--- src/rtl/alu_result_store.sv ---
// rtl/alu_result_store.sv - debounced capture of the ALU result into an accumulator with a 4-entry history
//
// Purpose: holds the ALU's 8-bit result when a debounced push-button request
// arrives. The low nibble is fed back as the ALU B operand, and the last four
// captures are kept for display selection.
//
// Ports:
//   clk            in   system clock, rising edge
//   reset          in   asynchronous active-high reset
//   capture_req    in   raw push-button level, asynchronous to clk
//   clr            in   synchronous clear of all stored data
//   alu_result     in   [7:0] ALU output
//   alu_func       in   [2:0] ALU function code for alu_result
//   hist_sel       in   [1:0] history read index, 0 = newest
//   acc_q          out  [7:0] accumulator
//   operand_b      out  [3:0] acc_q[3:0]
//   last_func      out  [2:0] function code of the latest capture
//   acc_zero       out  acc_q == 0
//   hist_q         out  [7:0] selected history entry, 0 when not valid
//   hist_count     out  [2:0] number of valid history entries (0..4)
//   captured_pulse out  one-cycle strobe after each capture
module alu_result_store #(
  parameter int DEBOUNCE_CYCLES = 4,
  parameter int HIST_DEPTH      = 4
) (
  input  logic       clk,
  input  logic       reset,
  input  logic       capture_req,
  input  logic       clr,
  input  logic [7:0] alu_result,
  input  logic [2:0] alu_func,
  input  logic [1:0] hist_sel,
  output logic [7:0] acc_q,
  output logic [3:0] operand_b,
  output logic [2:0] last_func,
  output logic       acc_zero,
  output logic [7:0] hist_q,
  output logic [2:0] hist_count,
  output logic       captured_pulse
);

  localparam int CW = (DEBOUNCE_CYCLES > 1) ? $clog2(DEBOUNCE_CYCLES) : 1;
  localparam logic [CW-1:0] CNT_LAST = CW'(DEBOUNCE_CYCLES - 1);

  typedef enum logic [1:0] {
    IDLE     = 2'd0,
    DEBOUNCE = 2'd1,
    CAPTURE  = 2'd2,
    RELEASE  = 2'd3
  } state_t;

  state_t        state_q, state_d;
  logic [CW-1:0] cnt_q, cnt_d;
  logic          sync1_q, sync2_q;
  logic          req_s;
  logic          capture_en;

  logic [7:0]    acc_reg_q;
  logic [2:0]    func_q;
  logic [7:0]    hist_mem_q [HIST_DEPTH];
  logic [1:0]    wr_ptr_q;
  logic [2:0]    hist_count_q;
  logic          pulse_q;
  logic [1:0]    rd_idx;

  // Two-flop synchronizer for the asynchronous button level.
  always_ff @(posedge clk or posedge reset) begin
    if (reset) begin
      sync1_q <= 1'b0;
      sync2_q <= 1'b0;
    end else begin
      sync1_q <= capture_req;
      sync2_q <= sync1_q;
    end
  end

  assign req_s = sync2_q;

  always_ff @(posedge clk or posedge reset) begin
    if (reset) begin
      state_q <= IDLE;
      cnt_q   <= '0;
    end else begin
      state_q <= state_d;
      cnt_q   <= cnt_d;
    end
  end

  always_comb begin
    state_d = state_q;
    cnt_d   = cnt_q;
    if (clr) begin
      state_d = IDLE;
      cnt_d   = '0;
    end else begin
      case (state_q)
        IDLE: begin
          if (req_s) begin
            state_d = DEBOUNCE;
            cnt_d   = '0;
          end
        end
        DEBOUNCE: begin
          if (!req_s) begin
            state_d = IDLE;
            cnt_d   = '0;
          end else if (cnt_q == CNT_LAST) begin
            state_d = CAPTURE;
          end else begin
            cnt_d = cnt_q + CW'(1);
          end
        end
        CAPTURE: begin
          state_d = RELEASE;
          cnt_d   = '0;
        end
        RELEASE: begin
          // Any high sample restarts the low-time count, so a short glitch
          // during a long press cannot re-arm the capture.
          if (req_s) begin
            cnt_d = '0;
          end else if (cnt_q == CNT_LAST) begin
            state_d = IDLE;
            cnt_d   = '0;
          end else begin
            cnt_d = cnt_q + CW'(1);
          end
        end
        default: begin
          state_d = IDLE;
          cnt_d   = '0;
        end
      endcase
    end
  end

  // A clear in the CAPTURE cycle suppresses the capture.
  assign capture_en = (state_q == CAPTURE) && !clr;

  always_ff @(posedge clk or posedge reset) begin
    if (reset) begin
      acc_reg_q    <= '0;
      func_q       <= '0;
      wr_ptr_q     <= '0;
      hist_count_q <= '0;
      pulse_q      <= 1'b0;
      for (int i = 0; i < HIST_DEPTH; i++) hist_mem_q[i] <= '0;
    end else if (clr) begin
      acc_reg_q    <= '0;
      func_q       <= '0;
      wr_ptr_q     <= '0;
      hist_count_q <= '0;
      pulse_q      <= 1'b0;
      for (int i = 0; i < HIST_DEPTH; i++) hist_mem_q[i] <= '0;
    end else begin
      pulse_q <= capture_en;
      if (capture_en) begin
        acc_reg_q            <= alu_result;
        func_q               <= alu_func;
        hist_mem_q[wr_ptr_q] <= alu_result;
        wr_ptr_q             <= wr_ptr_q + 2'd1;
        if (hist_count_q != 3'd4) hist_count_q <= hist_count_q + 3'd1;
      end
    end
  end

  // Newest entry sits just behind the write pointer; 2-bit wrap gives mod 4.
  assign rd_idx = wr_ptr_q - 2'd1 - hist_sel;

  assign acc_q          = acc_reg_q;
  assign operand_b      = acc_reg_q[3:0];
  assign acc_zero       = (acc_reg_q == 8'h00);
  assign last_func      = func_q;
  assign hist_count     = hist_count_q;
  assign captured_pulse = pulse_q;
  assign hist_q         = ({1'b0, hist_sel} < hist_count_q) ? hist_mem_q[rd_idx] : 8'h00;

endmodule

--- config.mk ---
export PLATFORM = ihp-sg13g2
export DESIGN_NAME = alu_result_store
export DESIGN_NICKNAME = d
export VERILOG_FILES = /design/src/rtl/alu_result_store.sv
export SDC_FILE = /design/constraint.sdc
export NUM_CORES = 1
export LEC_CHECK = 0
export ABC_AREA = 1
export BUFFER_PORTS_ARGS = -buffer_cell sg13g2_buf_2
export CAP_MARGIN = 10
export CORE_MARGIN = 22
export CORE_UTILIZATION = 50
export CTS_BUF_LIST = sg13g2_buf_16
export DETAILED_ROUTE_END_ITERATION = 8
export PLACE_DENSITY = 0.73
export SYNTH_ARGS = -nofsm -noshare
export SYNTH_HDL_FRONTEND = slang
export SYNTH_SLANG_ARGS = --single-unit
export TNS_END_PERCENT = 20
--- constraint.sdc ---
create_clock -name clk -period 2.6 [get_ports clk]
set_input_delay 0.13 -clock clk [delete_from_list [all_inputs] [get_ports clk]]
set_output_delay 0.13 -clock clk [all_outputs]
set_load 0.005 [all_outputs]
Yosys cells after proc, flatten, opt, wreduce, memory -nomap -nowiden
Cells that the tools add are included.
{ "word_totals": {"inputBits": 17, "output_inout_bits": 28, "ff_bits": 55, "elab_cells": 77} }
{ "op_classes": {"reduce_logical": 10, "n_mux": 33, "order_cmp": 4, "add_sub_neg": 5, "eq_ne": 10, "bitwise": 2} }
{ "ops": {"columns": ["operator", "count"], "rows": [
  ["$mux 32", 2],
  ["$mux 8", 6],
  ["$bwmux 32", 1],
  ["$mux 2", 14],
  ["$bmux 8 s2", 1],
  ["$demux 8 s2", 1],
  ["$pmux 2 s4", 2],
  ["$mux 3", 5],
  ["$ne 3x3->1 const B", 4],
  ["$logic_not 8->1", 1],
  ["$ne 4x4->1 const B", 2],
  ["$eq 2x2->1 const B", 3],
  ["$ge 3x3->1 const B", 2],
  ["$not 2->3", 2],
  ["$add 2x1->2 const B", 2],
  ["$reduce_and 2->1", 2],
  ["$reduce_and 4->1", 1],
  ["$reduce_bool 2->1", 2],
  ["$add 3x1->3 const B", 1],
  ["$lt 2x3->1", 1],
  ["$lt 3x1->1 const B", 1],
  ["$eq 2x1->1 const B", 1],
  ["$logic_and 1x1->1", 2],
  ["$logic_not 2->1", 1],
  ["other kinds (4)", 4]
]} }

Longest topological paths before layout
Gate-level depths: netlist (run 1).
{ "depth": {"word_depth": 8, "mapped_depth": 9, "depth_no_buf": 8} }

Worst setup path before layout (run 1)
OpenSTA, ideal clock, no wires.
{ "synth_path": {"kind": "reg-to-output", "from": "register wr_ptr_q[1]", "to": "output hist_q[0]", "t_required_ns": 2.470, "path_buffers": 3, "path_stages_with_launch": 9, "path_slack_ns": 1.505, "t_arrival_ns": 0.965, "cell_sequence": "dfrbpq_1 -> buf_8 -> xor2_1 -> nand2b_2 -> buf_4 -> nand2_2 -> buf_8 -> o21ai_1 -> a21oi_1"} }
{ "synth_via": {"elab_chain_cells": 7} }
{ "synth_rtl": {"columns": ["element", "line", "source"], "rows": [
  ["start, declared", "61", "logic [1:0] wr_ptr_q;"],
  ["start signal, assigned", "161", "wr_ptr_q <= wr_ptr_q + 2'd1;"],
  ["$sub 2x1->2", "168", "assign rd_idx = wr_ptr_q - 2'd1 - hist_sel;"],
  ["$sub 2x2->2", "168", null],
  ["$not 2->3 (not written as such)", "176", "assign hist_q = ({1'b0, hist_sel} < hist_count_q) ? hist_mem_q[rd_idx] : 8'h00;"],
  ["$bmux 8 s2", "176", null],
  ["$mux 8 (not written as such) (2 in a row)", "176", null],
  ["$mux 8", "176", null],
  ["end, declared", "37", "output logic [7:0] hist_q,"]
]} }
Every way passes these cells. The select of a mux whose other input is x is not followed.

Worst setup path after layout (run 1)
Same ends and word-level chain as after synthesis.

==> flow_summary.json, run 1 <==
{
  "setup_viol": 0,
  "max_stage_delay_ns": 0.36,
  "post-route-min-period_ns": 1.58,
  "via_count": 2299,
  "numPortBuffers": 44,
  "cp-start-kind": "flip-flop",
  "cts_tree": "built",
  "switchingPower_mw": 0.477,
  "critPathBufInv": 2,
  "comb_power_share": 0.142,
  "ys_seq_area_frac": 0.552,
  "top_level_ports": 45,
  "ctsResizeCount": 0,
  "max_freq_mhz": 634,
  "drt-vias-per-instance": 6.00,
  "crit_path_frequent_cell": "nand3_1",
  "synth_area_leaders": "dfrbpq_1, o21ai_1, nand2_1",
  "clk_pin_slew_ns": 0.02,
  "nWellTaps": 0,
  "worst_pin_slew_ns": 0.380,
  "cts_setup_buffers": 0,
  "cts_buffers": 9,
  "drc": 0,
  "antenna_cells": 0,
  "dp_hpwl_um": 7500,
  "pre_cts_slack_ns": 1.19,
  "cts-root-buf": "buf_16",
  "crit_path_max_fanout": 8,
  "rsz0062_at_grt": "no",
  "pwr-share-clk": 0.311,
  "finClkSkew_ns": 0.00162,
  "final_common_cell": "o21ai_1",
  "clock-sinks": 55,
  "start_util": 0.525,
  "relSlewSlack": 0.849,
  "fillers": 510,
  "synth_top_area_share": 0.552,
  "h-tree-depth": 3,
  "first_global_vias": 2331,
  "syn_nets": 338,
  "multi_input_area_mm2": 0.00178,
  "core_area_mm2": 0.00930,
  "grt_usage": 0.0666,
  "num_rows": 25,
  "final_nets": 401,
  "fin_crit_sh": 0.606,
  "critPathKind": "reg2out",
  "grt_pass1_wl_um": 14800,
  "area_delta_synth_final_pct": 17.0,
  "outcome": "complete, no violations",
  "switching_share": 0.201,
  "netlist_instances": 321,
  "synthDistinctLibCells": 21,
  "layout_common_cells": "o21ai_1, nand2_1, dfrbpq_1",
  "irDropWorstVdd_v": 0.00283,
  "cp_data_arrival_time_ns": 1.45,
  "drt_iter0_drc": 140,
  "timing.final.ws_setup_ns": 1.02,
  "stdcell_area_mm2": 0.00571,
  "placed_cell_area_mm2": 0.00530,
  "fin_cells": 383,
  "postRouteAntennaNets": 0,
  "fp.dieW_um": 143,
  "cts_buffer_depth": 2,
  "yosysWarningCount": 1,
  "overflow": 0,
  "ys_seq_elements": 55,
  "syn_avg_cell_area_um2": 15.2,
  "synth_area_mm2": 0.00488,
  "yosysTopAreaCell": "dfrbpq_1",
  "tns_ns": 0,
  "hp-class": "in2reg",
  "layout-drive-gt1-share": 0.157,
  "powerDensity_mw_per_mm2": 415,
  "seqCellArea_mm2": 0.00269,
  "grt_max_degree": 9,
  "clk_latency_ns": 0.16,
  "p_leak_nw": 254,
  "fp.dieH_um": 143,
  "cp.required_ns": 2.47,
  "wl_per_cell_um": 24.7,
  "dieArea_mm2": 0.0204,
  "slew_viol_final": 0,
  "end_kind": "primary output",
  "path_cells": "xor2_1 > nand2b_2 > buf_1 > nand3_1 > nand3_1 > a21oi_1 > buf_2",
  "firstDrtPassIters": 4,
  "ctsHoldBuffers": 0,
  "p_int_mw": 1.89,
  "placedCellCount": 373,
  "antenna_found_initial": 0,
  "gp_congestion": 0.497,
  "critPathSlowestCell": "xor2_1",
  "totalWireLength_um": 9450,
  "seqPwrFrac": 0.547,
  "hold_viol": 0,
  "drv_fanout": 0,
  "crit_family": "XOR/XNOR gates",
  "max-cap-violations": 0
}
## layout make-up
type                    count  share of cell area
repair buffers             65              0.0966
multi-input cells         203               0.311
clock inverters             1            0.000953
flip-flops and latches     55               0.472
inverters                  50              0.0480
clock buffers               9              0.0715
## stage by stage
stage                     power, mW  hold slack [ns]   util
after floorplan                1.51            0.162      -
after global placement         1.64            0.186  0.570
after detailed placement       1.65            0.190  0.570
after CTS                      2.39           0.0445  0.614
after global routing           2.46           0.0397  0.614
final                          2.37           0.0556  0.614
## per-layer routing
| layer | up-vias | part of all wire | GRT usage | wire, um |
|---|---|---|---|---|
| Metal5 | - | 0 | 0 | 0 |
| Metal4 | 0 | 0.026 | 0.00164 | 247 |
| Metal3 | 51 | 0.44 | 0.104 | 4130 |
| Metal2 | 1032 | 0.54 | 0.170 | 5070 |
| Metal1 | 1216 | - | - | - |
## registers in the layout (all words and copies together) (netlist names)
| name | count |
|---|---|
| cnt_q | 2 |
| req_s | 1 |
| last_func | 3 |
| hist_count | 3 |
| acc_q | 8 |
| sync1_q | 1 |
| state_q | 2 |
| hist_mem_q | 32 |
| captured_pulse | 1 |
| wr_ptr_q | 2 |
## worst paths after layout
path                                    startpoint                    endpoint  slack, ns  depth (start not counted)
setup / recovery           wr_ptr_q[1]$_DFFE_PP0P_                   hist_q[0]       1.02                          7
hold / removal                         capture_req           sync1_q$_DFF_PP0_       0.06                          1
setup reg to reg            state_q[0]$_DFFE_PP0P_   hist_mem_q[7]$_DFFE_PP0P_       1.22                          8
hold reg to reg                  sync1_q$_DFF_PP0_             req_s$_DFF_PP0_       0.19                          0
max in group asynchronous                    reset  hist_mem_q[27]$_DFFE_PP0P_       1.69                          5
min in group asynchronous                    reset             req_s$_DFF_PP0_       0.39                          3
## cell families after synthesis
logic type	after synthesis	share of synthesized area
buf+inv	63	0.0837
simple gates	115	0.194
compound gates	83	0.155
flops	55	0.552
xor+xnor	5	0.0149
## power by group through the flow
stage | logic [mW] | clock network [mW] | registers (mW)
2_1_floorplan | 0.205 | 0 | 1.30
3_3_place_gp | 0.332 | 0 | 1.30
3_5_place_dp | 0.337 | 0 | 1.31
4_1_cts | 0.341 | 0.748 | 1.30
5_1_grt | 0.377 | 0.775 | 1.30
6_report | 0.336 | 0.738 | 1.30
## cell usage after synthesis
| master | number |
|---|---|
| a21oi_1 | 22 |
| buf_1 | 10 |
| inv_2 | 1 |
| buf_4 | 1 |
| nand2_2 | 5 |
| inv_1 | 49 |
| and3_1 | 1 |
| nand2b_2 | 1 |
| xnor2_1 | 4 |
| nor2_1 | 11 |
| buf_8 | 2 |
| o21ai_1 | 59 |
| a22oi_1 | 1 |
| a21o_1 | 1 |
| nand2b_1 | 9 |
| xor2_1 | 1 |
| nor2b_1 | 1 |
| nand3_1 | 28 |
| nand4_1 | 3 |
| dfrbpq_1 | 55 |
| nand2_1 | 56 |
Power figures use the tool's default switching activity.
==> run 2, diff against run 1 <==
clock period = 1.55 ns   (was 2.6 ns; I/O delays follow)
==> flow_summary.json, run 2 (same netlist as run 1, synthesis figures left out) <==
{
  "layout_common_cells": "o21ai_1, nand2_1, dfrbpq_1",
  "min_to": "last_func[2]$_DFFE_PP0P_",
  "drc": 0,
  "drt_iter0_drc": 122,
  "post-route-min-period_ns": 1.38,
  "drt-vias-per-instance": 5.82,
  "dieArea_mm2": 0.0204,
  "worst_pin_slew_ns": 0.392,
  "cp_data_arrival_time_ns": 1.31,
  "grt_max_degree": 9,
  "finalPower_mw": 3.97,
  "cp-start-kind": "flip-flop",
  "timing.rr.start": "state_q[0]$_DFFE_PP0P_",
  "largest_register_ffs": 32,
  "cts-root-buf": "buf_16",
  "placedCellCount": 378,
  "cts_buffer_depth": 2,
  "totalWireLength_um": 9380,
  "placed_cell_area_mm2": 0.00533,
  "fp.dieW_um": 143,
  "ctsHoldBuffers": 1,
  "core_area_mm2": 0.00930,
  "top_register": "hist_mem_q",
  "cts_buffers": 9,
  "cts_tree": "built",
  "max_freq_mhz": 723,
  "pre_cts_slack_ns": 0.340,
  "cts_setup_buffers": 0,
  "ctsResizeCount": 0,
  "crit_path_max_fanout": 8,
  "regToRegEndpoint": "hist_mem_q[0]$_DFFE_PP0P_",
  "relSlewSlack": 0.844,
  "numPortBuffers": 44,
  "fin_crit_sh": 0.892,
  "hp-class": "in2reg",
  "timing.hold.ws_ns": 0.0788,
  "timing.final.ws_setup_ns": 0.167,
  "fin_cells": 389,
  "p_leak_nw": 253,
  "postRouteAntennaNets": 0,
  "stdcell_area_mm2": 0.00576,
  "area_delta_synth_final_pct": 18.1,
  "drv_fanout": 0,
  "firstDrtPassIters": 4,
  "slew_viol_final": 0,
  "wl_per_cell_um": 24.1,
  "holdPathStages": 3,
  "via_count": 2264,
  "start_util": 0.525,
  "clk_pin_slew_ns": 0.02,
  "outcome": "complete, no violations",
  "overflow": 0,
  "rsz0062_at_grt": "no",
  "end_kind": "primary output",
  "layout-drive-gt1-share": 0.154,
  "setup_viol": 0,
  "grt_pass1_wl_um": 14600,
  "grt_usage": 0.0650,
  "worstRegToRegCells": 7,
  "hold_viol": 0,
  "antenna_cells": 0,
  "h-tree-depth": 3,
  "num_rows": 25,
  "finClkSkew_ns": 0.00241,
  "hold_start": "alu_func[2]",
  "gp_congestion": 0.503,
  "nWellTaps": 0,
  "final_nets": 407,
  "cp.required_ns": 1.47,
  "powerDensity_mw_per_mm2": 689,
  "clk_latency_ns": 0.16,
  "fp.dieH_um": 143,
  "first_global_vias": 2324,
  "dp_hpwl_um": 7440,
  "post-route-util": 0.620,
  "critPathKind": "reg2out",
  "r2r_setup_slack_ns": 0.32,
  "tns_ns": 0,
  "clock-sinks": 55,
  "max-cap-violations": 0,
  "final_common_cell": "o21ai_1",
  "antenna_found_initial": 0,
  "top_level_ports": 45,
  "fillers": 500,
  "irDropWorstVdd_v": 0.00444
}
run 2: changes by cell type in the layout (fill, tap and decap cells not counted), sizes merged:
cell	change
dlygate4sd3	+1
buf	+5
run 2: worst max path at each step:
stage                                       start                         to  slack, ns
after floorplan                             reset       acc_q[0]$_DFFE_PP0P_       0.30
after global placement    wr_ptr_q[0]$_DFFE_PP0P_                  hist_q[6]       0.39
after detailed placement                      clr  hist_mem_q[0]$_DFFE_PP0P_       0.34
after CTS                 wr_ptr_q[0]$_DFFE_PP0P_                  hist_q[6]       0.16
after global routing      wr_ptr_q[0]$_DFFE_PP0P_                  hist_q[5]       0.06
final                     wr_ptr_q[0]$_DFFE_PP0P_                  hist_q[6]       0.17
run 2: area by class of cell:
type	count	area [um2]	share of cell area
clock buffer	9	408	0.0708
clock inverter	1	5.44	0.000945
inverter	50	274	0.0475
multi-input combinational	203	1780	0.308
sequential	55	2690	0.468
timing repair buffer	71	604	0.105
run 2: critical path, stage by stage, from the launching register on:
cell and delay [ns]:
dfrbpq_1 0.21, inv_1 0.11, nor2_1 0.12, nand2b_2 0.13, nand2_2 0.05, buf_1 0.16, nand2_1 0.06, nand3_1 0.08
a21oi_1 0.11, buf_2 0.11
run 2: metal layers:
metal   track usage  vias to the layer above  wire length [um]
Metal1            -                     1217                 -
Metal2        0.167                     1008              5100
Metal3        0.101                       39              4030
Metal4            0                        0               244
Metal5            0                        -                 0
run 2: power by group:
part | switching (mW) | internal [mW]
sequential | 0.0599 | 2.12
combinational | 0.348 | 0.222
clock | 0.376 | 0.845
total | 0.785 | 3.18
==> run 3, diff against run 2 <==
ABC_AREA = unset   (was 1)
CORE_UTILIZATION = 55   (was 50)
PLACE_DENSITY = 0.79   (was 0.73)
==> flow_summary.json, run 3 <==
{
  "hold_viol": 0,
  "ys_seq_area_frac": 0.533,
  "timing.final.ws_setup_ns": 0.0768,
  "synth_area_mm2": 0.00506,
  "cts_tree": "built",
  "synth_top_area_share": 0.533,
  "grt_usage": 0.0688,
  "antenna_found_initial": 0,
  "fin_crit_sh": 0.950,
  "setup_viol": 0,
  "antenna_cells": 0,
  "core_area_mm2": 0.00903,
  "metal2_usage": 0.179,
  "cp_data_arrival_time_ns": 1.40,
  "first_global_vias": 2239,
  "cts_buffers": 9,
  "drt_iter0_drc": 133,
  "relSlewSlack": 0.838,
  "switching_share": 0.142,
  "powerDensity_mw_per_mm2": 554,
  "synth_area_leaders": "dfrbpq_1, o21ai_1, nand2_1",
  "max-cap-violations": 0,
  "clock-sinks": 55,
  "final_common_cell": "dfrbpq_1",
  "top_register": "hist_mem_q",
  "yosysTopAreaCell": "dfrbpq_1",
  "postRouteAntennaNets": 0,
  "area_delta_synth_final_pct": 17.3,
  "cts-root-buf": "buf_16",
  "comb_power_share": 0.036,
  "numPortBuffers": 44,
  "clk_latency_ns": 0.16,
  "start_util": 0.560,
  "clk_pin_slew_ns": 0.02,
  "post-route-min-period_ns": 1.47,
  "switchingPower_mw": 0.465,
  "via_count": 2254,
  "dp_hpwl_um": 7290,
  "syn_nets": 319,
  "final_nets": 386,
  "grtUsagemetal3": 0.105,
  "drt-vias-per-instance": 6.13,
  "finClkSkew_ns": 0.00363,
  "hp-class": "in2reg",
  "cp-start-kind": "flip-flop",
  "layout_common_cells": "dfrbpq_1, buf_2, o21ai_1",
  "totalWireLength_um": 9620,
  "seqPwrFrac": 0.587,
  "crit_path_max_fanout": 8,
  "h-tree-depth": 3,
  "cp.required_ns": 1.47,
  "p_leak_nw": 230,
  "top_level_ports": 45,
  "netlist_top_cells_count": "dfrbpq_1, o21ai_1, nand2_1, nand2b_1, nor3_1",
  "slew_viol_final": 0,
  "wl_per_cell_um": 26.1,
  "synthDistinctLibCells": 26,
  "p_int_mw": 2.82,
  "max_freq_mhz": 679,
  "overflow": 0,
  "pwr-share-clk": 0.377,
  "largest_register_ffs": 32,
  "grt_pass1_wl_um": 15000,
  "irDropWorstVdd_v": 0.0113,
  "fp.dieW_um": 140,
  "pre_cts_slack_ns": 0.191,
  "critPathKind": "reg2out",
  "tns_ns": 0,
  "outcome": "complete, no violations",
  "fp.dieH_um": 140,
  "drc": 0,
  "ys_seq_elements": 55,
  "layout-drive-gt1-share": 0.179,
  "syn_avg_cell_area_um2": 16.7,
  "worst_pin_slew_ns": 0.406,
  "cts_buffer_depth": 2,
  "gp_congestion": 0.532,
  "use_metal4": 0,
  "drv_fanout": 0,
  "num_rows": 25,
  "synth_top_flop_cell": "dfrbpq_1",
  "end_kind": "primary output",
  "yosysMostFrequentCell": "dfrbpq_1",
  "netlist_instances": 302,
  "yosysWarningCount": 1,
  "grt_most_used_layer": "Metal2",
  "dieArea_mm2": 0.0196,
  "firstDrtPassIters": 4,
  "grt_max_degree": 9,
  "nWellTaps": 0
}
[run 3: cell families after synthesis]
logic type	share of synthesized area
AND/OR/NAND/NOR	0.235
AO/OA/AOI/OAI	0.115
buffers and inverters	0.0567
XOR/XNOR	0.0172
multiplexers	0.0431
flip-flops	0.533
[run 3: timing repair]
action                                  4_1_cts  5_1_grt
hold buffers                                  1        0
pin swaps                                     0        3
setup buffers                                 0        3
hold endpoints to repair                      1        0
resized for setup                             1        0
gates cloned                                  0        0
endpoints found under the setup margin        1        7
[run 3: power by group through the flow]
stage                     Sequential, mW  Combinational (mW)  Clock [mW]
final                               1.93               0.119        1.24
after global routing                1.93               0.129        1.29
after CTS                           1.93               0.115        1.25
after detailed placement            1.94               0.112           0
after global placement              1.94               0.110           0
after floorplan                     1.94              0.0659           0
[run 3: per-stage QoR]
stage / area (um2) / std cells / utilization / power (mW) / hold slack [ns]
CTS: 5890 / 365 / 0.652 / 3.29 / 0.0446
floorplan: 5060 / 302 / - / 2.01 / 0.110
detailed placement: 5460 / 354 / 0.605 / 2.06 / 0.169
global placement: 5460 / 354 / 0.605 / 2.05 / 0.169
finish: 5930 / 368 / 0.657 / 3.29 / 0.0543
global route: 5930 / 368 / 0.657 / 3.35 / 0.0497
[run 3: cell type report]
cell class / count / area (um2)
clock buffers: 9 / 408
multi-input cells: 212 / 2080
fillers: 451 / 3100
flip-flops and latches: 55 / 2690
repair buffers: 76 / 664
clock inverters: 1 / 5.44
inverters: 15 / 81.6
[run 3: final timing paths]
kind,end,startpoint,slack (ns),cells after the start
worst max-delay path,hist_q[5],wr_ptr_q[1]$_DFFE_PP0P_,0.08,6
worst min-delay path,wr_ptr_q[1]$_DFFE_PP0P_,clr,0.05,2
worst max register to register,hist_mem_q[4]$_DFFE_PP0P_,wr_ptr_q[0]$_DFFE_PP0P_,0.40,5
worst min register to register,req_s$_DFF_PP0_,sync1_q$_DFF_PP0_,0.19,0
max in group asynchronous,hist_mem_q[11]$_DFFE_PP0P_,reset,0.85,4
min in group asynchronous,sync1_q$_DFF_PP0_,reset,0.23,2
[run 3: metal layers]
| layer | routed length (um) | up-vias | part of all wire |
|---|---|---|---|
| Metal1 | - | 1187 | - |
| Metal2 | 5180 | 1006 | 0.54 |
| Metal3 | 4210 | 61 | 0.44 |
| Metal4 | 234 | 0 | 0.024 |
| Metal5 | 0 | - | 0 |
[run 3: worst max-delay path, cell delays in order (launching register included)]
cell,delay (ns)
dfrbpq_1,0.25
xor2_1,0.30
buf_2,0.23
mux2_1,0.19
nor2_1,0.09
nor4_1,0.06
buf_2,0.11
